===== src/rtl/panel_pkg.sv =====
// panel_pkg: shared constants, row tag bundle and shifter states for the
// panel row buffer and its serial shift-out stage.
package panel_pkg;

    localparam int CHUNKS_PER_ROW = 16;
    localparam int CHUNK_WIDTH    = 32;
    localparam int ROW_BITS       = CHUNKS_PER_ROW * CHUNK_WIDTH;
    localparam int CHUNK_AW       = $clog2(CHUNKS_PER_ROW);
    localparam int BIT_IN_AW      = $clog2(CHUNK_WIDTH);
    localparam int BIT_AW         = $clog2(ROW_BITS);
    localparam int ROW_AW         = 4;
    localparam int PANEL_AW       = 2;

    typedef struct packed {
        logic [ROW_AW-1:0]   row;
        logic [PANEL_AW-1:0] panel;
    } row_tag_t;

    typedef enum logic [2:0] {
        ST_IDLE,
        ST_LOAD,
        ST_SHIFT_LO,
        ST_SHIFT_HI,
        ST_LATCH
    } shift_state_t;

endpackage


===== src/rtl/panel_shift_out.sv =====
// panel_shift_out: serialises one committed row MSB-first onto sclk/sin and
// pulses xlat. Ports: clk, reset, start, rd_idx/rd_data chunk read port,
// busy, done (first latch cycle), sclk, sin, xlat.
module panel_shift_out
    import panel_pkg::*;
#(
    parameter int SCLK_DIV = 2
) (
    input  logic                   clk,
    input  logic                   reset,
    input  logic                   start,
    output logic [CHUNK_AW-1:0]    rd_idx,
    input  logic [CHUNK_WIDTH-1:0] rd_data,
    output logic                   busy,
    output logic                   done,
    output logic                   sclk,
    output logic                   sin,
    output logic                   xlat
);

    localparam int DIV_W = (SCLK_DIV > 1) ? $clog2(SCLK_DIV) : 1;

    shift_state_t state, state_d;

    logic [DIV_W-1:0]       cnt, cnt_d;
    logic [BIT_AW-1:0]      bit_cnt, bit_d;
    logic [CHUNK_WIDTH-1:0] sreg, sreg_d;

    logic last_div;
    logic chunk_end;
    logic row_end;

    assign last_div  = (cnt == DIV_W'(SCLK_DIV - 1));
    assign chunk_end = (bit_cnt[BIT_IN_AW-1:0] == '1);
    assign row_end   = (bit_cnt == BIT_AW'(ROW_BITS - 1));
    assign busy      = (state != ST_IDLE);

    // Chunk 0 is fetched in LOAD; while shifting, the next chunk is
    // presented so it is ready on the chunk boundary.
    assign rd_idx = (state == ST_LOAD) ? '0 :
        bit_cnt[BIT_AW-1:BIT_IN_AW] + CHUNK_AW'(1);

    always_ff @(posedge clk) begin
        if (reset) begin
            state   <= ST_IDLE;
            cnt     <= '0;
            bit_cnt <= '0;
            sreg    <= '0;
        end else begin
            state   <= state_d;
            cnt     <= cnt_d;
            bit_cnt <= bit_d;
            sreg    <= sreg_d;
        end
    end

    always_comb begin
        state_d = state;
        cnt_d   = cnt;
        bit_d   = bit_cnt;
        sreg_d  = sreg;
        done    = 1'b0;
        sclk    = 1'b0;
        sin     = 1'b0;
        xlat    = 1'b0;
        unique case (state)
            ST_IDLE: begin
                if (start) begin
                    state_d = ST_LOAD;
                    cnt_d   = '0;
                end
            end
            ST_LOAD: begin
                sreg_d  = rd_data;
                bit_d   = '0;
                cnt_d   = '0;
                state_d = ST_SHIFT_LO;
            end
            ST_SHIFT_LO: begin
                sin = sreg[CHUNK_WIDTH-1];
                if (last_div) begin
                    cnt_d   = '0;
                    state_d = ST_SHIFT_HI;
                end else begin
                    cnt_d = cnt + DIV_W'(1);
                end
            end
            ST_SHIFT_HI: begin
                sclk = 1'b1;
                sin  = sreg[CHUNK_WIDTH-1];
                if (last_div) begin
                    cnt_d = '0;
                    if (row_end) begin
                        state_d = ST_LATCH;
                    end else begin
                        bit_d   = bit_cnt + BIT_AW'(1);
                        sreg_d  = chunk_end ? rd_data :
                            {sreg[CHUNK_WIDTH-2:0], 1'b0};
                        state_d = ST_SHIFT_LO;
                    end
                end else begin
                    cnt_d = cnt + DIV_W'(1);
                end
            end
            ST_LATCH: begin
                xlat = 1'b1;
                done = (cnt == '0);
                if (cnt == DIV_W'(1)) begin
                    cnt_d   = '0;
                    state_d = ST_IDLE;
                end else begin
                    cnt_d = cnt + DIV_W'(1);
                end
            end
            default: state_d = ST_IDLE;
        endcase
    end

endmodule


===== src/rtl/panel_row_buffer.sv =====
// panel_row_buffer: assembles 16x32-bit chunks into a ping-pong row buffer
// and hands committed rows to panel_shift_out. Ports: chunk write port in,
// row_buf_full/busy/overrun status, sclk/sin/xlat, latched row/panel out.
module panel_row_buffer
    import panel_pkg::*;
#(
    parameter int SCLK_DIV = 2
) (
    input  logic                   clk,
    input  logic                   reset,
    input  logic [CHUNK_WIDTH-1:0] chunk_data,
    input  logic [CHUNK_AW-1:0]    chunk_addr,
    input  logic                   chunk_write_enable,
    input  logic [ROW_AW-1:0]      row_addr,
    input  logic [PANEL_AW-1:0]    panel_addr,
    output logic                   row_buf_full,
    output logic                   busy,
    output logic                   overrun,
    input  logic                   overrun_clear,
    output logic                   sclk,
    output logic                   sin,
    output logic                   xlat,
    output logic [ROW_AW-1:0]      out_row_addr,
    output logic [PANEL_AW-1:0]    out_panel_addr
);

    logic [CHUNK_WIDTH-1:0] bank [2][CHUNKS_PER_ROW];

    logic     wr_bank;
    logic     rbf_q;
    logic     overrun_q;
    row_tag_t pend;
    row_tag_t shift_tag;
    row_tag_t out_tag;

    logic wr_ok;
    logic drop;
    logic commit;
    logic swap;
    logic sh_busy;
    logic sh_done;

    logic [CHUNK_AW-1:0]    rd_idx;
    logic [CHUNK_WIDTH-1:0] rd_data;

    assign wr_ok  = chunk_write_enable & ~rbf_q;
    assign drop   = chunk_write_enable & rbf_q;
    assign commit = wr_ok &
        (chunk_addr == CHUNK_AW'(CHUNKS_PER_ROW - 1));
    // The shifter only takes a row from IDLE; the same edge flips banks.
    assign swap   = rbf_q & ~sh_busy;

    assign rd_data = bank[~wr_bank][rd_idx];

    assign row_buf_full   = rbf_q;
    assign busy           = sh_busy;
    assign overrun        = overrun_q;
    assign out_row_addr   = out_tag.row;
    assign out_panel_addr = out_tag.panel;

    always_ff @(posedge clk) begin
        if (wr_ok) begin
            bank[wr_bank][chunk_addr] <= chunk_data;
        end
    end

    always_ff @(posedge clk) begin
        if (reset) begin
            wr_bank   <= 1'b0;
            rbf_q     <= 1'b0;
            overrun_q <= 1'b0;
            pend      <= '0;
            shift_tag <= '0;
            out_tag   <= '0;
        end else begin
            if (commit) begin
                rbf_q <= 1'b1;
                pend  <= '{row: row_addr, panel: panel_addr};
            end else if (swap) begin
                rbf_q     <= 1'b0;
                wr_bank   <= ~wr_bank;
                shift_tag <= pend;
            end
            // Set wins over clear in the same cycle.
            if (drop) begin
                overrun_q <= 1'b1;
            end else if (overrun_clear) begin
                overrun_q <= 1'b0;
            end
            if (sh_done) begin
                out_tag <= shift_tag;
            end
        end
    end

    panel_shift_out #(
        .SCLK_DIV(SCLK_DIV)
    ) u_shift (
        .clk    (clk),
        .reset  (reset),
        .start  (swap),
        .rd_idx (rd_idx),
        .rd_data(rd_data),
        .busy   (sh_busy),
        .done   (sh_done),
        .sclk   (sclk),
        .sin    (sin),
        .xlat   (xlat)
    );

endmodule


===== config.mk =====
export PLATFORM = asap7
export DESIGN_NAME = panel_row_buffer
export DESIGN_NICKNAME = d
export VERILOG_FILES = /design/src/rtl/panel_pkg.sv /design/src/rtl/panel_shift_out.sv /design/src/rtl/panel_row_buffer.sv
export SDC_FILE = /design/constraint.sdc
export NUM_CORES = 1
export LEC_CHECK = 0
export ABC_AREA = 1
export BUFFER_PORTS_ARGS = -buffer_cell BUFx3_ASAP7_75t_R
export CAP_MARGIN = 20
export CORE_UTILIZATION = 55
export CORNER = TC
export DETAILED_ROUTE_END_ITERATION = 12
export PLACE_DENSITY = 0.85
export SETUP_SLACK_MARGIN = 20.0
export SKIP_CTS_REPAIR_TIMING = 1
export SYNTH_ARGS = -nofsm -noshare
export SYNTH_HDL_FRONTEND = slang
export SYNTH_HIERARCHICAL = 1
export SYNTH_MINIMUM_KEEP_SIZE = 0
export SYNTH_SLANG_ARGS = --single-unit

===== constraint.sdc =====
# times in ps, capacitances in fF
create_clock -name clk -period 350 [get_ports clk]
set_clock_uncertainty 15 [all_clocks]
set_input_delay 70 -clock clk [delete_from_list [all_inputs] [get_ports clk]]
set_output_delay 70 -clock clk [all_outputs]
set_load 3 [all_outputs]

===== asap7_excerpts/config.mk =====
# Some lines of asap7/config.mk
# The design's config.mk overrides what is set with ?=.
export DONT_USE_CELLS          = *x1p*_ASAP7* *xp*_ASAP7*
export DONT_USE_CELLS          += SDF* ICG*
export PLACE_DENSITY ?= 0.60
export MIN_ROUTING_LAYER       ?= M2
export MIN_CLK_ROUTING_LAYER   ?= M4
export MAX_ROUTING_LAYER       ?= M7

===== asap7_excerpts/tech.lef =====
# Some lines of asap7/lef/asap7_tech_1x_201209.lef
LAYER M1
  TYPE ROUTING ;
  DIRECTION VERTICAL ;
  PITCH 0.036 ;
  WIDTH 0.018 ;
END M1
LAYER M2
  TYPE ROUTING ;
  DIRECTION HORIZONTAL ;
  WIDTH 0.018 ;
  PITCH 0.045 0.036 ;
END M2
LAYER M3
  TYPE ROUTING ;
  DIRECTION VERTICAL ;
  PITCH 0.036 ;
  WIDTH 0.018 ;
END M3
LAYER M4
  TYPE ROUTING ;
  DIRECTION HORIZONTAL ;
  PITCH 0.048 ;
  WIDTH 0.024 ;
END M4
LAYER M5
  TYPE ROUTING ;
  DIRECTION VERTICAL ;
  PITCH 0.048 ;
  WIDTH 0.024 ;
END M5
LAYER M6
  TYPE ROUTING ;
  DIRECTION HORIZONTAL ;
  PITCH 0.064 ;
  WIDTH 0.032 ;
END M6
LAYER M7
  TYPE ROUTING ;
  DIRECTION VERTICAL ;
  PITCH 0.064 ;
  WIDTH 0.032 ;
  TYPE ROUTING ;
  DIRECTION VERTICAL ;
END M7
# Some lines of asap7/lef/asap7sc7p5t_28_R_1x_220121a.lef
SITE asap7sc7p5t
  CLASS CORE ;
  SIZE 0.054 BY 0.270 ;
END asap7sc7p5t

===== asap7_excerpts/setRC.tcl =====
# Some lines of asap7/setRC.tcl
# Resistance in kohm and capacitance in fF, per um of wire. Final timing uses extracted values instead.
set_layer_rc -layer M2 -resistance 4.62311E-02 -capacitance 1.84542E-01
set_layer_rc -layer M3 -resistance 3.63251E-02 -capacitance 1.53955E-01
set_layer_rc -layer M4 -resistance 2.03083E-02 -capacitance 1.89434E-01
set_layer_rc -layer M5 -resistance 1.93005E-02 -capacitance 1.71593E-01
set_layer_rc -layer M6 -resistance 1.18619E-02 -capacitance 1.76146E-01
set_layer_rc -layer M7 -resistance 1.25311E-02 -capacitance 1.47030E-01
set_wire_rc -signal -resistance 3.23151E-02 -capacitance 1.73323E-01
set_wire_rc -clock -resistance 5.13971E-02 -capacitance 1.44549E-01

===== asap7_excerpts/cells.lib =====
/* An excerpt, not the whole library; the values are those that the flow read. It holds, for a
   selection of cell families, the type with the most instances after synthesis of run 1. Some cells
   of the worst setup path after synthesis of run 1 are included. Some of that path's arcs have
   their delay table, with only the index points near the path's slews and loads. Of an arc's
   conditions, only those that set its delay on the path are kept. Further tables are examples, with
   their first few index points only. Units and nominal conditions, the same in each file, are given
   once. Everything else is left out. */
/* asap7/lib/NLDM/asap7sc7p5t_AO_RVT_TT_nldm_211120.lib.gz */
library (asap7sc7p5t_AO_RVT_TT_nldm_211120) {
  delay_model : table_lookup;
  capacitive_load_unit (1,ff);
  leakage_power_unit : "1pW";
  time_unit : "1ps";
  voltage_unit : "1V";
  nom_temperature : 25;
  nom_voltage : 0.7;
  operating_conditions (PVT_0P7V_25C) {
    process : 1;
    temperature : 25;
    voltage : 0.7;
  }
  cell (AOI21x1_ASAP7_75t_R) {
    area : 0.11664;
    leakage_power () {
      value : 126.959;
    }
    pin (Y) {
      direction : output;
      function : "(!A1 * !B) + (!A2 * !B)";
    }
    pin (A1) {
      direction : input;
      capacitance : 1.11252;
      rise_capacitance : 1.09883;
      fall_capacitance : 1.11252;
    }
    pin (A2) {
      direction : input;
      capacitance : 0.963289;
      rise_capacitance : 0.963289;
      fall_capacitance : 0.962465;
    }
    pin (B) {
      direction : input;
      capacitance : 1.13437;
      rise_capacitance : 1.13437;
      fall_capacitance : 1.1324;
    }
  }
}
/* asap7/lib/NLDM/asap7sc7p5t_INVBUF_RVT_TT_nldm_220122.lib.gz */
library (asap7sc7p5t_INVBUF_RVT_TT_nldm_211120) {
  cell (INVx1_ASAP7_75t_R) {
    area : 0.04374;
    leakage_power () {
      value : 51.1588;
    }
    pin (Y) {
      direction : output;
      function : "!A";
    }
    pin (A) {
      direction : input;
      capacitance : 0.619928;
      rise_capacitance : 0.619928;
      fall_capacitance : 0.619647;
    }
  }
}
/* asap7/lib/NLDM/asap7sc7p5t_OA_RVT_TT_nldm_211120.lib.gz */
library (asap7sc7p5t_OA_RVT_TT_nldm_211120) {
  lu_table_template (delay_template_7x7_x1) {
    variable_1 : input_net_transition;
    variable_2 : total_output_net_capacitance;
  }
  cell (OA21x2_ASAP7_75t_R) {
    area : 0.10206;
    pin (Y) {
      direction : output;
      function : "(A1 * B) + (A2 * B)";
      timing () {
        related_pin : "B";
        timing_sense : positive_unate;
        timing_type : combinational;
        when : "(A1 * !A2)";
        cell_fall (delay_template_7x7_x1) {
          index_1 ("10, 20");
          index_2 ("1.44, 2.88");
          values ( \
            "18.7101, 21.695", \
            "22.3075, 25.2924" \
          );
        }
      }
    }
    pin (A1) {
      direction : input;
      capacitance : 0.554684;
      rise_capacitance : 0.547145;
      fall_capacitance : 0.554684;
    }
    pin (A2) {
      direction : input;
      capacitance : 0.584891;
      rise_capacitance : 0.583924;
      fall_capacitance : 0.584891;
    }
    pin (B) {
      direction : input;
      capacitance : 0.572654;
      rise_capacitance : 0.572654;
      fall_capacitance : 0.565111;
    }
  }
}
/* asap7/lib/NLDM/asap7sc7p5t_SEQ_RVT_TT_nldm_220123.lib */
library (asap7sc7p5t_SEQ_RVT_TT_nldm_220123) {
  lu_table_template (delay_template_7x7) {
    variable_1 : input_net_transition;
    variable_2 : total_output_net_capacitance;
  }
  power_lut_template (passive_power_template_7x1) {
    variable_1 : input_transition_time;
  }
  cell (DFFHQNx1_ASAP7_75t_R) {
    area : 0.2916;
    leakage_power () {
      value : 229.737;
    }
    pin (QN) {
      direction : output;
      function : "IQN";
      timing () {
        related_pin : "CLK";
        timing_sense : non_unate;
        timing_type : rising_edge;
        cell_rise (delay_template_7x7) {
          index_1 ("5, 10, 20");
          index_2 ("0.72, 1.44");
          values ( \
            "46.8856, 51.7585", \
            "48.6113, 53.4897", \
            "51.8696, 56.7494" \
          );
        }
      }
    }
    pin (CLK) {
      direction : input;
      capacitance : 0.474736;
      rise_capacitance : 0.474467;
      fall_capacitance : 0.474736;
      internal_power () {
        when : "(!D * !QN)";
        fall_power (passive_power_template_7x1) {
          index_1 ("5, 10, 20");
          values ( \
            "0.573837, 0.570405, 0.564506" \
          );
        }
      }
    }
    pin (D) {
      direction : input;
      capacitance : 0.558822;
      rise_capacitance : 0.558822;
      fall_capacitance : 0.555706;
    }
    ff (IQN,IQNN) {
      clocked_on : "CLK";
      next_state : "!D";
    }
  }
}
/* asap7/lib/NLDM/asap7sc7p5t_SIMPLE_RVT_TT_nldm_211120.lib.gz */
library (asap7sc7p5t_SIMPLE_RVT_TT_nldm_211120) {
  lu_table_template (delay_template_7x7_x1) {
    variable_1 : input_net_transition;
    variable_2 : total_output_net_capacitance;
  }
  cell (NAND2x1_ASAP7_75t_R) {
    area : 0.08748;
    leakage_power () {
      value : 91.2355;
    }
    pin (Y) {
      direction : output;
      function : "(!A) + (!B)";
      timing () {
        related_pin : "A";
        timing_sense : negative_unate;
        timing_type : combinational;
        cell_fall (delay_template_7x7_x1) {
          index_1 ("10, 20");
          index_2 ("0.72, 1.44");
          values ( \
            "8.81233, 10.9406", \
            "10.6367, 13.1409" \
          );
        }
      }
    }
    pin (A) {
      direction : input;
      capacitance : 0.990183;
      rise_capacitance : 0.990183;
      fall_capacitance : 0.953971;
    }
    pin (B) {
      direction : input;
      capacitance : 0.990331;
      rise_capacitance : 0.988843;
      fall_capacitance : 0.990331;
    }
  }
  cell (NOR2x1_ASAP7_75t_R) {
    area : 0.08748;
    pin (Y) {
      direction : output;
      function : "(!A * !B)";
      timing () {
        related_pin : "A";
        timing_sense : negative_unate;
        timing_type : combinational;
        cell_rise (delay_template_7x7_x1) {
          index_1 ("20, 40");
          index_2 ("1.44, 2.88");
          values ( \
            "16.6966, 22.4117", \
            "20.6124, 27.3509" \
          );
        }
      }
    }
    pin (A) {
      direction : input;
      capacitance : 1.00136;
      rise_capacitance : 0.963743;
      fall_capacitance : 1.00136;
    }
    pin (B) {
      direction : input;
      capacitance : 1.01718;
      rise_capacitance : 1.01718;
      fall_capacitance : 1.01471;
    }
  }
}

* Cells and area after synthesis of run 1, for the excerpt's cell types
** Cells by type
- NAND2x1 :: number 1710, area of all instances 149.591 sq um
- DFFHQNx1 :: number 1090, area of all instances 317.844 sq um
- INVx1 :: number 931, area of all instances 40.722 sq um
- AOI21x1 :: number 818, area of all instances 95.412 sq um
- NOR2x1 :: number 514, area of all instances 44.965 sq um
- OA21x2 :: number 34, area of all instances 3.470 sq um
- other types (25) :: number 2222, area of all instances 245.688 sq um
- all cells :: number 7319, area of all instances 897.691 sq um

* Slew, load and delay along the worst setup path after synthesis of run 1
No wires, ideal clock.
** Start of the path
- Path kind :: register to register
- Clock arrival at the launching flip-flop :: 0.0 ps
** Arc by arc
- DFFHQNx1 :: pins CLK to QN, transitions rise to rise, slew at the input 0.0 ps, output load 0.63 fF, cell delay 44.5 ps
- BUFx3 :: pins A to Y, transitions rise to rise, slew at the input 17.0 ps, output load 5.53 fF, cell delay 25.7 ps
- INVx1 :: pins A to Y, transitions rise to fall, slew at the input 20.4 ps, output load 5.51 fF, cell delay 27.0 ps
- NOR2x1 :: pins A to Y, transitions fall to rise, slew at the input 39.5 ps, output load 1.64 fF, cell delay 21.4 ps
- INVx1 :: pins A to Y, transitions rise to fall, slew at the input 23.0 ps, output load 1.61 fF, cell delay 14.7 ps
- AND2x2 :: pins B to Y, transitions fall to fall, slew at the input 16.2 ps, output load 0.53 fF, cell delay 21.0 ps
- BUFx2 :: pins A to Y, transitions fall to fall, slew at the input 7.1 ps, output load 1.69 fF, cell delay 19.7 ps
- INVx1 :: pins A to Y, transitions fall to rise, slew at the input 10.5 ps, output load 1.07 fF, cell delay 10.3 ps
- BUFx2 :: pins A to Y, transitions rise to rise, slew at the input 12.7 ps, output load 11.25 fF, cell delay 40.2 ps
- BUFx3 :: pins A to Y, transitions rise to rise, slew at the input 52.6 ps, output load 12.49 fF, cell delay 43.8 ps
- OAI21x1 :: pins B to Y, transitions rise to fall, slew at the input 41.0 ps, output load 1.11 fF, cell delay 18.0 ps
- AOI21x1 :: pins A1 to Y, transitions fall to rise, slew at the input 19.8 ps, output load 0.95 fF, cell delay 14.2 ps
- OAI21x1 :: pins A2 to Y, transitions rise to fall, slew at the input 20.0 ps, output load 0.99 fF, cell delay 12.0 ps
- NAND2x1 :: pins B to Y, transitions fall to rise, slew at the input 21.7 ps, output load 0.99 fF, cell delay 15.0 ps
- NAND2x1 :: pins A to Y, transitions rise to fall, slew at the input 17.6 ps, output load 0.57 fF, cell delay 9.7 ps
- OA21x2 :: pins B to Y, transitions fall to fall, slew at the input 14.7 ps, output load 0.96 fF, cell delay 19.4 ps
- AOI21x1 :: pins A2 to Y, transitions fall to rise, slew at the input 9.9 ps, output load 0.56 fF, cell delay 10.9 ps
** End of the path
- Arrival :: 367.6 ps
- Required time :: 314.1 ps
- Path slack :: -53.6 ps

==> results.json, run 1 <==
{
  "share_comb_of_total_power_pct": 31.6,
  "hold_viol_final": 0,
  "syn_nets": 7365,
  "crit_path_end_kind": "flop",
  "start_util_pct": 55.32,
  "wl_m2_mm": 6.780,
  "diodes": 0,
  "post-dp-hpwl_mm": 13.82,
  "route.vias.total": 62060,
  "h-tree-depth": 2,
  "setup_slack_ps": -59.65,
  "detail_route.wl_per_cell_um": 2.694,
  "leakagePower_uw": 0.9907,
  "switching_share_pct": 33.09,
  "utilization_pct": 60.02,
  "postSynthCellCount": 7319,
  "gr-total-overflow": 0,
  "vias_per_cell": 7.837,
  "maxCapViolCount": 0,
  "finalSetupViolations": 303,
  "syn_area_um2": 897.7,
  "synthTopCellsByArea": "DFFHQNx1, NAND2x1, AOI21x1, OAI21x1, NAND3x1",
  "core.rowCount": 149,
  "clk_pin_slew_ps": 20,
  "fin_nets": 7546,
  "synth_ff_type": "DFFHQNx1",
  "seq_area_frac_synth_pct": 35.41,
  "die-area_um2": 1798,
  "violations": "setup timing",
  "drv_slew": 0,
  "seqPwrFrac_pct": 43.3,
  "cts.path.max_buffers": 3,
  "synth_top_cell_area_share_pct": 35.41,
  "portBuffers": 57,
  "p_switching_uw": 3692,
  "first_iter_violations": 989,
  "ys_types": 31,
  "final_area_um2": 974.0,
  "die_h_um": 42.40,
  "fp.dieW_um": 42.40,
  "path_class": "reg2reg",
  "core_um2": 1623,
  "rrSetupSlack_ps": -60,
  "power_density_nw_per_um2": 11460,
  "clock_latency_ps": 118,
  "gp_congestion": 0.5908,
  "ys_warn_count": 33,
  "clkPwrFrac_pct": 25.0,
  "cts_made_buffers": 57,
  "grtUsageTotal_pct": 12.97,
  "synthToLayoutAreaGrowth_pct": 8.498,
  "grt_pass1_vias": 54280,
  "drtAntennaViolNets": 0,
  "slew_headroom_pct": 53.63,
  "crit_required_ps": 430,
  "clock.fmax_ghz": 2.441,
  "drive_gt1_share_pct": 15.85,
  "synth_commonest_cells": "NAND2x1, DFFHQNx1, INVx1",
  "hold_class": "in2reg",
  "ys_seq_elements": 1090,
  "dr_wl_m3_mm": 10.68,
  "route.m4.wl_mm": 3.150,
  "ioPinCount": 58,
  "cts.sinks": 1090,
  "synth.most_common_cell": "NAND2x1",
  "placed_area_um2": 912.7,
  "cts-root-buf": "BUFx8",
  "syn_area_per_cell_um2": 0.1227,
  "cts_tree": "built",
  "postSynth.asyncResetShare_pct": 0,
  "worstSetupStartpointType": "flop",
  "tightestPinTransition_ps": 148.4,
  "grt_max_degree": 50,
  "dr.pass1.iters": 4,
  "crit_fanout": 13,
  "rsz0062_at_grt": "yes",
  "post-route-period-util_pct": 117.0,
  "synth_top_cell_by_area": "DFFHQNx1",
  "drc": 0,
  "finalCriticalPeriod_ps": 409.7,
  "wirelength_mm": 21.33,
  "status": "finished, violations left",
  "vdd_drop_max_mv": 7.736,
  "worstPathArrival_ps": 490,
  "grt_pass1_wl_mm": 29.87,
  "internal-power_uw": 7465
}
[power groups by stage]
stage	clock network (µW)	logic [µW]	registers [µW]
floorplan	0	2840	4930
global placement	0	3040	4960
detailed placement	0	3090	4960
CTS	2770	3100	4840
global route	2880	3660	4850
finish	2790	3530	4830
[critical path, stage by stage (launching register included)]
cell and delay (ps):
DFFHQNx1 64, INVx4 13, NAND2x2 11, NOR2x1 18
NOR2x1 15, BUFx12 31, BUFx3 26, BUFx12f 22
BUFx6f 34, AOI21x1 16, OAI21x1 12, AOI21x1 16
OAI21x1 12, NAND2x1 19, NAND2x1 10, OA21x2 19
AOI21x1 11
[registers in the layout, indices dropped and copies added, names as in the netlist]
name             cells
row_buf_full         1
out_row_addr         4
wr_bank              1
u_shift/state        3
overrun              1
shift_tag            6
bank              1024
pend                 6
out_panel_addr       2
u_shift/cnt          1
u_shift/bit_cnt      9
u_shift/sreg        32
[layout by cell type, fill, tap and decap left out, types with 3 or more instances in the layout]
| cell | count |
|---|---|
| NOR2x1 | 495 |
| INVx3 | 12 |
| AO21x2 | 8 |
| OA21x2 | 34 |
| AND3x4 | 10 |
| BUFx4f | 17 |
| NAND2x1 | 1673 |
| OA211x2 | 7 |
| OAI21x1 | 558 |
| BUFx16f | 60 |
| DFFHQNx1 | 1089 |
| INVx13 | 3 |
| AOI21x1 | 818 |
| BUFx3 | 294 |
| AND2x4 | 4 |
| BUFx6f | 224 |
| BUFx10 | 28 |
| BUFx2 | 81 |
| BUFx12f | 62 |
| AND2x2 | 40 |
| CKINVDCx16 | 4 |
| BUFx4 | 6 |
| INVx2 | 7 |
| OR2x2 | 165 |
| BUFx8 | 5 |
| NOR2x2 | 33 |
| NAND3x1 | 325 |
| INVx6 | 3 |
| NAND2x2 | 57 |
| AND3x1 | 8 |
| INVx1 | 925 |
| BUFx24 | 16 |
| AO21x1 | 457 |
[cell families (layout without fill, tap and decap cells)]
group | Yosys count | count (layout) | synth area share (%)
buf+inv | 1529 | 1756 | 11.17
simple gates | 2816 | 2816 | 30.48
xor+xnor | 2 | 2 | 0.03573
flops | 1090 | 1090 | 35.41
compound gates | 1882 | 1882 | 22.90
[per-layer routing]
metal | GRT usage, % | vias to the layer above | share of wire [%]
M7 | 0 | - | 0.098
M6 | 0 | 8 | 0.075
M5 | 2.209 | 18 | 3.2
M4 | 2.040 | 449 | 15
M3 | 27.98 | 4527 | 50
M2 | 30.48 | 33990 | 32
M1 | - | 23070 | -
[area by class of cell]
type                    instances  area [µm²]
repair inverters                6       1.035
multi-input cells            4700       483.2
clock buffers                  87       23.20
inverters                     938       42.14
well taps                     373       10.88
repair buffers                707       93.02
fillers                      7098       648.8
flip-flops and latches       1090       317.9
clock inverters                18       2.668
[metrics by stage]
stage	instances	power [µW]	setup TNS (ps)	hold slack, ps	setup slack [ps]
final	7919	11160	-5344	6.488	-59.65
after global routing	7919	11400	-7227	0.1052	-62.17
after CTS	7710	10710	-3655	-52.40	-54.46
after detailed placement	7605	8051	-1227	37.03	-39.32
after global placement	7605	8000	-1088	36.46	-36.32
after floorplan	7319	7767	-118.4	35.20	-5.218
[worst paths after layout]
kind / start / to / cells after the start
min: chunk_data[18] / bank[0][274] / 4
min reg2reg: bank[1][482] / bank[1][482] / 1
max: u_shift/state[0] / u_shift/sreg[26] / 16
max reg2reg: u_shift/state[0] / u_shift/sreg[26] / 16
Note: power is estimated with default switching activity, not from simulation.
==> run 2: changes to the inputs <==
--- a/config.mk
+++ b/config.mk
@@ -8,10 +8,10 @@
 export ABC_AREA = 1
 export BUFFER_PORTS_ARGS = -buffer_cell BUFx3_ASAP7_75t_R
 export CAP_MARGIN = 20
-export CORE_UTILIZATION = 55
+export CORE_UTILIZATION = 33
 export CORNER = TC
 export DETAILED_ROUTE_END_ITERATION = 12
-export PLACE_DENSITY = 0.85
+export PLACE_DENSITY = 0.6
 export SETUP_SLACK_MARGIN = 20.0
 export SKIP_CTS_REPAIR_TIMING = 1
 export SYNTH_ARGS = -nofsm -noshare
==> run 2 against run 1 <==
  * The run still ends with setup timing unresolved
  * First-iteration DRC count grew 1.5%
  * Cell area grew 1.8%
  * Core utilization shrank 23 points
  * Cell count grew 3.0%
  * Wire length grew 7.3%
  * Worst setup slack gained 2.9 ps
  * Global-route usage shrank 4.2 points
  * Critical path depth shrank 2
  * Clock-buffer cell count shrank 1
==> results.json, run 2 (synthesized netlist as in run 1, its figures left out) <==
{
  "post-dp-hpwl_mm": 15.38,
  "drc": 0,
  "max_stage_delay_ps": 65,
  "grt_max_degree": 51,
  "tightestPinTransition_ps": 158.4,
  "h-tree-depth": 2,
  "status": "finished, violations left",
  "preCtsSetupSlack_ps": -53.64,
  "gr-total-overflow": 0,
  "power_density_nw_per_um2": 11810,
  "post-route-period-util_pct": 116.2,
  "regMostFlops": "bank",
  "diodes": 0,
  "grt_pass1_wl_mm": 32.04,
  "clk_pin_slew_ps": 20,
  "cts.path.max_buffers": 3,
  "clock_latency_ps": 108,
  "switching_share_pct": 31.56,
  "synthToLayoutAreaGrowth_pct": 10.47,
  "path_cells": "INVx4 -> NAND2x2 -> NOR2x2 -> NOR2x1 -> BUFx6f -> BUFx10 -> AOI21x1 -> OAI21x1 -> AOI21x1 -> OAI21x1 -> NAND2x1 -> NAND2x1 -> OA21x2 -> AOI21x1",
  "layout_common_cells": "NAND2x1, DFFHQNx1, INVx1",
  "slew_headroom_pct": 50.49,
  "first_iter_violations": 1004,
  "wirelength_mm": 22.89,
  "dr.pass1.iters": 5,
  "vdd_drop_max_mv": 7.641,
  "critPathMostFrequentCell": "AOI21x1",
  "finalCriticalPeriod_ps": 406.8,
  "cts_made_buffers": 61,
  "cts_tree": "built",
  "final_area_um2": 991.7,
  "die_h_um": 54.16,
  "grtUsageTotal_pct": 8.761,
  "drive_gt1_share_pct": 16.03,
  "rsz0062_at_grt": "yes",
  "leakagePower_uw": 1.019,
  "m4_usage_pct": 0.9877,
  "vias_per_cell": 7.480,
  "internal-power_uw": 8014,
  "fp.dieW_um": 54.16,
  "p_switching_uw": 3696,
  "fin_nets": 7577,
  "placed_area_um2": 928.1,
  "grt_use_m2_pct": 22.09,
  "ioPinCount": 58,
  "drv_slew": 0,
  "core_um2": 2701,
  "clock.fmax_ghz": 2.458,
  "hold_viol_final": 0,
  "share_comb_of_total_power_pct": 29.0,
  "grt_pass1_vias": 52420,
  "setup_slack_ps": -56.79,
  "mostFrequentLayoutCell": "NAND2x1",
  "gp_congestion": 0.5788,
  "drtAntennaViolNets": 0,
  "dp_cells": 7895,
  "portBuffers": 57,
  "cts-root-buf": "BUFx16f",
  "largest_reg_flops": 1024,
  "worstPathArrival_ps": 486,
  "maxCapViolCount": 0,
  "path_class": "reg2reg",
  "top_usage_layer": "M2",
  "clkPwrFrac_pct": 29.7,
  "crit_fanout": 45,
  "crit_path_end_kind": "flop",
  "slowest_stage": "DFFHQNx1",
  "reg_top3": "bank (1024), u_shift/sreg (32), u_shift/bit_cnt (9)",
  "fin_hold_ws_ps": 1.759,
  "hold_class": "in2reg",
  "seqPwrFrac_pct": 41.3,
  "use_m3_pct": 18.13,
  "finalSetupViolations": 86,
  "core.rowCount": 192,
  "finalPower_uw": 11710,
  "route.vias.total": 60990,
  "crit_required_ps": 429,
  "instances_no_fill": 8153,
  "die-area_um2": 2933,
  "detail_route.wl_per_cell_um": 2.808,
  "worstSetupStartpointType": "flop",
  "violations": "setup timing",
  "start_util_pct": 33.23,
  "cts.sinks": 1090
}
[run 2: layer usage]
layer  wire length, µm  vias to the layer above
M2                9340                    34750
M3               11260                     2876
M6                   0                        0
M4                1868                      236
M5                 426                        0
M1                   -                    23130
M7                   0                        -
[run 2: critical path: cells and delay by family (launching register included)]
kind | cells | cell delay (ps)
AOI/OAI and AO/OA | 6 | 123
DFF | 1 | 65
and+or+nand+nor | 5 | 70
buffers and inverters | 3 | 77
[run 2: worst paths after layout]
| kind | start | end | slack [ps] | depth (start not counted) |
|---|---|---|---|---|
| max | u_shift/state[0] | u_shift/sreg[10] | -57 | 14 |
| min | chunk_data[5] | bank[1][485] | 2 | 3 |
| max reg2reg | u_shift/state[0] | u_shift/sreg[10] | -57 | 14 |
| min reg2reg | bank[1][497] | bank[1][497] | 37 | 1 |
[run 2: power by group through the flow]
stage	registers (µW)	clock network [µW]	logic, µW
after floorplan	4930	0	2840
after global placement	4970	0	3110
after detailed placement	4970	0	3130
after CTS	4850	3500	3140
after global routing	4860	3610	3550
final	4840	3480	3390
[run 2: through the flow]
stage               util [%]  TNS (ps)
floorplan                  -    -118.4
global placement       34.36     -1523
detailed placement     34.36     -1363
CTS                    35.64     -1680
global route           36.71     -2483
finish                 36.71     -1648
[run 2: layout make-up]
cell class | count | area, µm²
clock buffers | 86 | 31.52
clock inverters | 21 | 3.251
fillers | 12330 | 1710
inverters | 938 | 41.99
multi-input cells | 4700 | 482.6
flip-flops and latches | 1090 | 317.9
well taps | 578 | 16.85
repair buffers | 737 | 97.10
repair inverters | 3 | 0.5540
==> run 3: changes to the inputs <==
--- a/config.mk
+++ b/config.mk
@@ -16,6 +16,4 @@
 export SKIP_CTS_REPAIR_TIMING = 1
 export SYNTH_ARGS = -nofsm -noshare
 export SYNTH_HDL_FRONTEND = slang
-export SYNTH_HIERARCHICAL = 1
-export SYNTH_MINIMUM_KEEP_SIZE = 0
 export SYNTH_SLANG_ARGS = --single-unit
==> run 3 against run 2 <==
  * The run still ends with setup timing unresolved
  * Sequential share of layout area grew 3.5 points
  * Sequential cell count unchanged
  * Die area is 12% lower
  * Sequential power fell by 1%
  * Maximum frequency increased by 6.0%
  * Critical path depth shrank 3
  * Non-clock buffer count shrank 56
  * Cell area fell by 9.8%
  * Core utilization increased by 1.0 points
  * Total power shrank 7.7%
  * Largest cell class unchanged
==> results.json, run 3 <==
{
  "status": "finished, violations left",
  "violations": "setup timing",
  "share_comb_of_total_power_pct": 25.0,
  "gp_congestion": 0.5699,
  "first_iter_violations": 766,
  "path_cells": "BUFx6f -> INVx2 -> AO21x1 -> NAND3x2 -> INVx5 -> BUFx6f -> OAI21x1 -> NOR2x1 -> OAI21x1 -> OAI21x1 -> AOI21x1",
  "grt_max_degree": 92,
  "cts_made_buffers": 59,
  "worstSetupStartpointType": "flop",
  "post-route-period-util_pct": 109.6,
  "synth_ff_type": "DFFHQNx1",
  "leakagePower_uw": 1.018,
  "hold_class": "in2reg",
  "crit_buf_inv": 4,
  "syn_area_um2": 788.8,
  "setup_slack_ps": -33.63,
  "postSynthCellCount": 6429,
  "h-tree-depth": 2,
  "start_util_pct": 33.25,
  "detail_route.wl_per_cell_um": 3.029,
  "preCtsSetupSlack_ps": -19.10,
  "ys_types": 29,
  "crit_fanout": 16,
  "finalSetupViolations": 48,
  "vdd_drop_max_mv": 7.135,
  "gr-total-overflow": 0,
  "synth.most_common_cell": "NOR2x1",
  "core_um2": 2372,
  "internal-power_uw": 7710,
  "clock_latency_ps": 103,
  "syn_nets": 6475,
  "die-area_um2": 2590,
  "reg_top3": "bank (1024), u_shift.sreg (32), u_shift.bit_cnt (9)",
  "largest_reg_flops": 1024,
  "fin_nets": 6681,
  "wirelength_mm": 21.60,
  "regMostFlops": "bank",
  "dr.pass1.iters": 5,
  "clock.fmax_ghz": 2.607,
  "maxCapViolCount": 0,
  "path_class": "reg2reg",
  "power_density_nw_per_um2": 12080,
  "layout_common_cells": "NOR2x1, DFFHQNx1, AO21x1",
  "ioPinCount": 58,
  "core.rowCount": 180,
  "ys_warn_count": 1,
  "fin_hold_ws_ps": 4.468,
  "synthTopCellsByArea": "DFFHQNx1, NOR2x1, AO21x1, OA21x2, NAND2x1",
  "post-dp-hpwl_mm": 13.40,
  "synth_top_cell_by_area": "DFFHQNx1",
  "drv_slew": 0,
  "cts_tree": "built",
  "grt_pass1_vias": 46680,
  "clkPwrFrac_pct": 30.8,
  "vias_per_cell": 7.940,
  "worstPathArrival_ps": 445,
  "totalNegativeSetupSlack_ps": -487.0,
  "synth_commonest_cells": "NOR2x1, DFFHQNx1, AO21x1",
  "cts-root-buf": "BUFx16f",
  "cts.path.max_buffers": 3,
  "diodes": 0,
  "tightestPinTransition_ps": 212.7,
  "crit_family": "buffers and inverters",
  "grtUsageTotal_pct": 8.959,
  "drive_gt1_share_pct": 24.88,
  "max_stage_delay_ps": 61,
  "hold_viol_final": 0,
  "slowest_stage": "DFFHQNx1",
  "mostFrequentLayoutCell": "NOR2x1",
  "p_switching_uw": 3097,
  "synth_top_cell_area_share_pct": 40.29,
  "slew_headroom_pct": 33.52,
  "switching_share_pct": 28.66,
  "die_h_um": 50.89,
  "synthToLayoutAreaGrowth_pct": 13.44,
  "drc": 0,
  "drtAntennaViolNets": 0,
  "finalCriticalPeriod_ps": 383.6,
  "crit_required_ps": 411,
  "fp.dieW_um": 50.89,
  "rsz0062_at_grt": "yes",
  "cts.sinks": 1090,
  "grt_pass1_wl_mm": 28.88,
  "clk_pin_slew_ps": 23,
  "postSynth.asyncResetShare_pct": 0,
  "crit_path_end_kind": "flop",
  "ys_seq_elements": 1090,
  "critPathMostFrequentCell": "OAI21x1",
  "route.vias.total": 56620,
  "seq_area_frac_synth_pct": 40.29,
  "syn_area_per_cell_um2": 0.1227,
  "portBuffers": 57,
  "seqPwrFrac_pct": 44.1
}
[run 3: cell types whose count changed after synthesis, sizes merged, moves of 325 or more]
cell   change
AO21     +456
AOI21    -694
INV      -365
NAND2   -1021
NAND3    -325
NOR2     +648
OA21     +651
[run 3: power groups by stage]
stage,sequential (µW),clock [µW],combinational (µW)
finish,4770,3330,2710
detailed placement,4890,0,2470
CTS,4770,3340,2480
global placement,4890,0,2450
global route,4790,3440,2820
floorplan,4860,0,2130
[run 3: cell families (layout without fill, tap and decap cells)]
| kind of cell | count (synthesis) | count (layout) | synth area share, % |
|---|---|---|---|
| compound gates | 2245 | 2245 | 29.04 |
| xor+xnor | 4 | 4 | 0.08132 |
| simple gates | 1981 | 1981 | 22.24 |
| buf+inv | 1109 | 1360 | 8.347 |
| flops | 1090 | 1090 | 40.29 |
[run 3: worst register-to-register path, stage delays in order (launching register included)]
cell      delay, ps
DFFHQNx1         61
BUFx6f           25
INVx2            14
AO21x1           30
NAND3x2          34
INVx5            26
BUFx6f           40
OAI21x1          50
NOR2x1           19
OAI21x1          17
OAI21x1          15
AOI21x1          15
[run 3: stage by stage]
| step | util, % | cells | power [µW] | area, µm² |
|---|---|---|---|---|
| 6_report | 37.72 | 7131 | 10810 | 894.9 |
| 3_3_place_gp | 34.35 | 6797 | 7346 | 814.9 |
| 4_1_cts | 35.73 | 6903 | 10590 | 847.6 |
| 2_1_floorplan | - | 6429 | 6991 | 789.7 |
| 5_1_grt | 37.72 | 7131 | 11050 | 894.9 |
| 3_5_place_dp | 34.35 | 6797 | 7359 | 814.9 |
[run 3: cell type report]
cell class | count | area [µm²]
Fill cell | 10800 | 1478
Multi-Input combinational cell | 4230 | 409.4
Sequential cell | 1090 | 317.9
Timing Repair Buffer | 681 | 96.42
Clock buffer | 96 | 30.98
Inverter | 573 | 25.31
Tap cell | 451 | 13.15
Clock inverter | 10 | 1.691
[run 3: metal layers]
metal | wire length, µm | track usage, % | vias to the layer above
M4 | 2122 | 1.443 | 176
M3 | 10410 | 18.06 | 3083
M2 | 8742 | 22.84 | 32370
M7 | 2 | 0 | -
M1 | - | - | 20990
M5 | 319 | 1.150 | 4
M6 | 2 | 0 | 2
[run 3: path summary, 6_finish.rpt]
path | startpoint | end | slack [ps] | depth (start not counted)
worst max register to register | u_shift.bit_cnt[5] | u_shift.sreg[16] | -34 | 11
worst min-delay path | chunk_data[5] | bank[0][453] | 4 | 2
worst min register to register | shift_tag[3] | out_row_addr[1] | 49 | 2
worst max-delay path | u_shift.bit_cnt[5] | u_shift.sreg[16] | -34 | 11
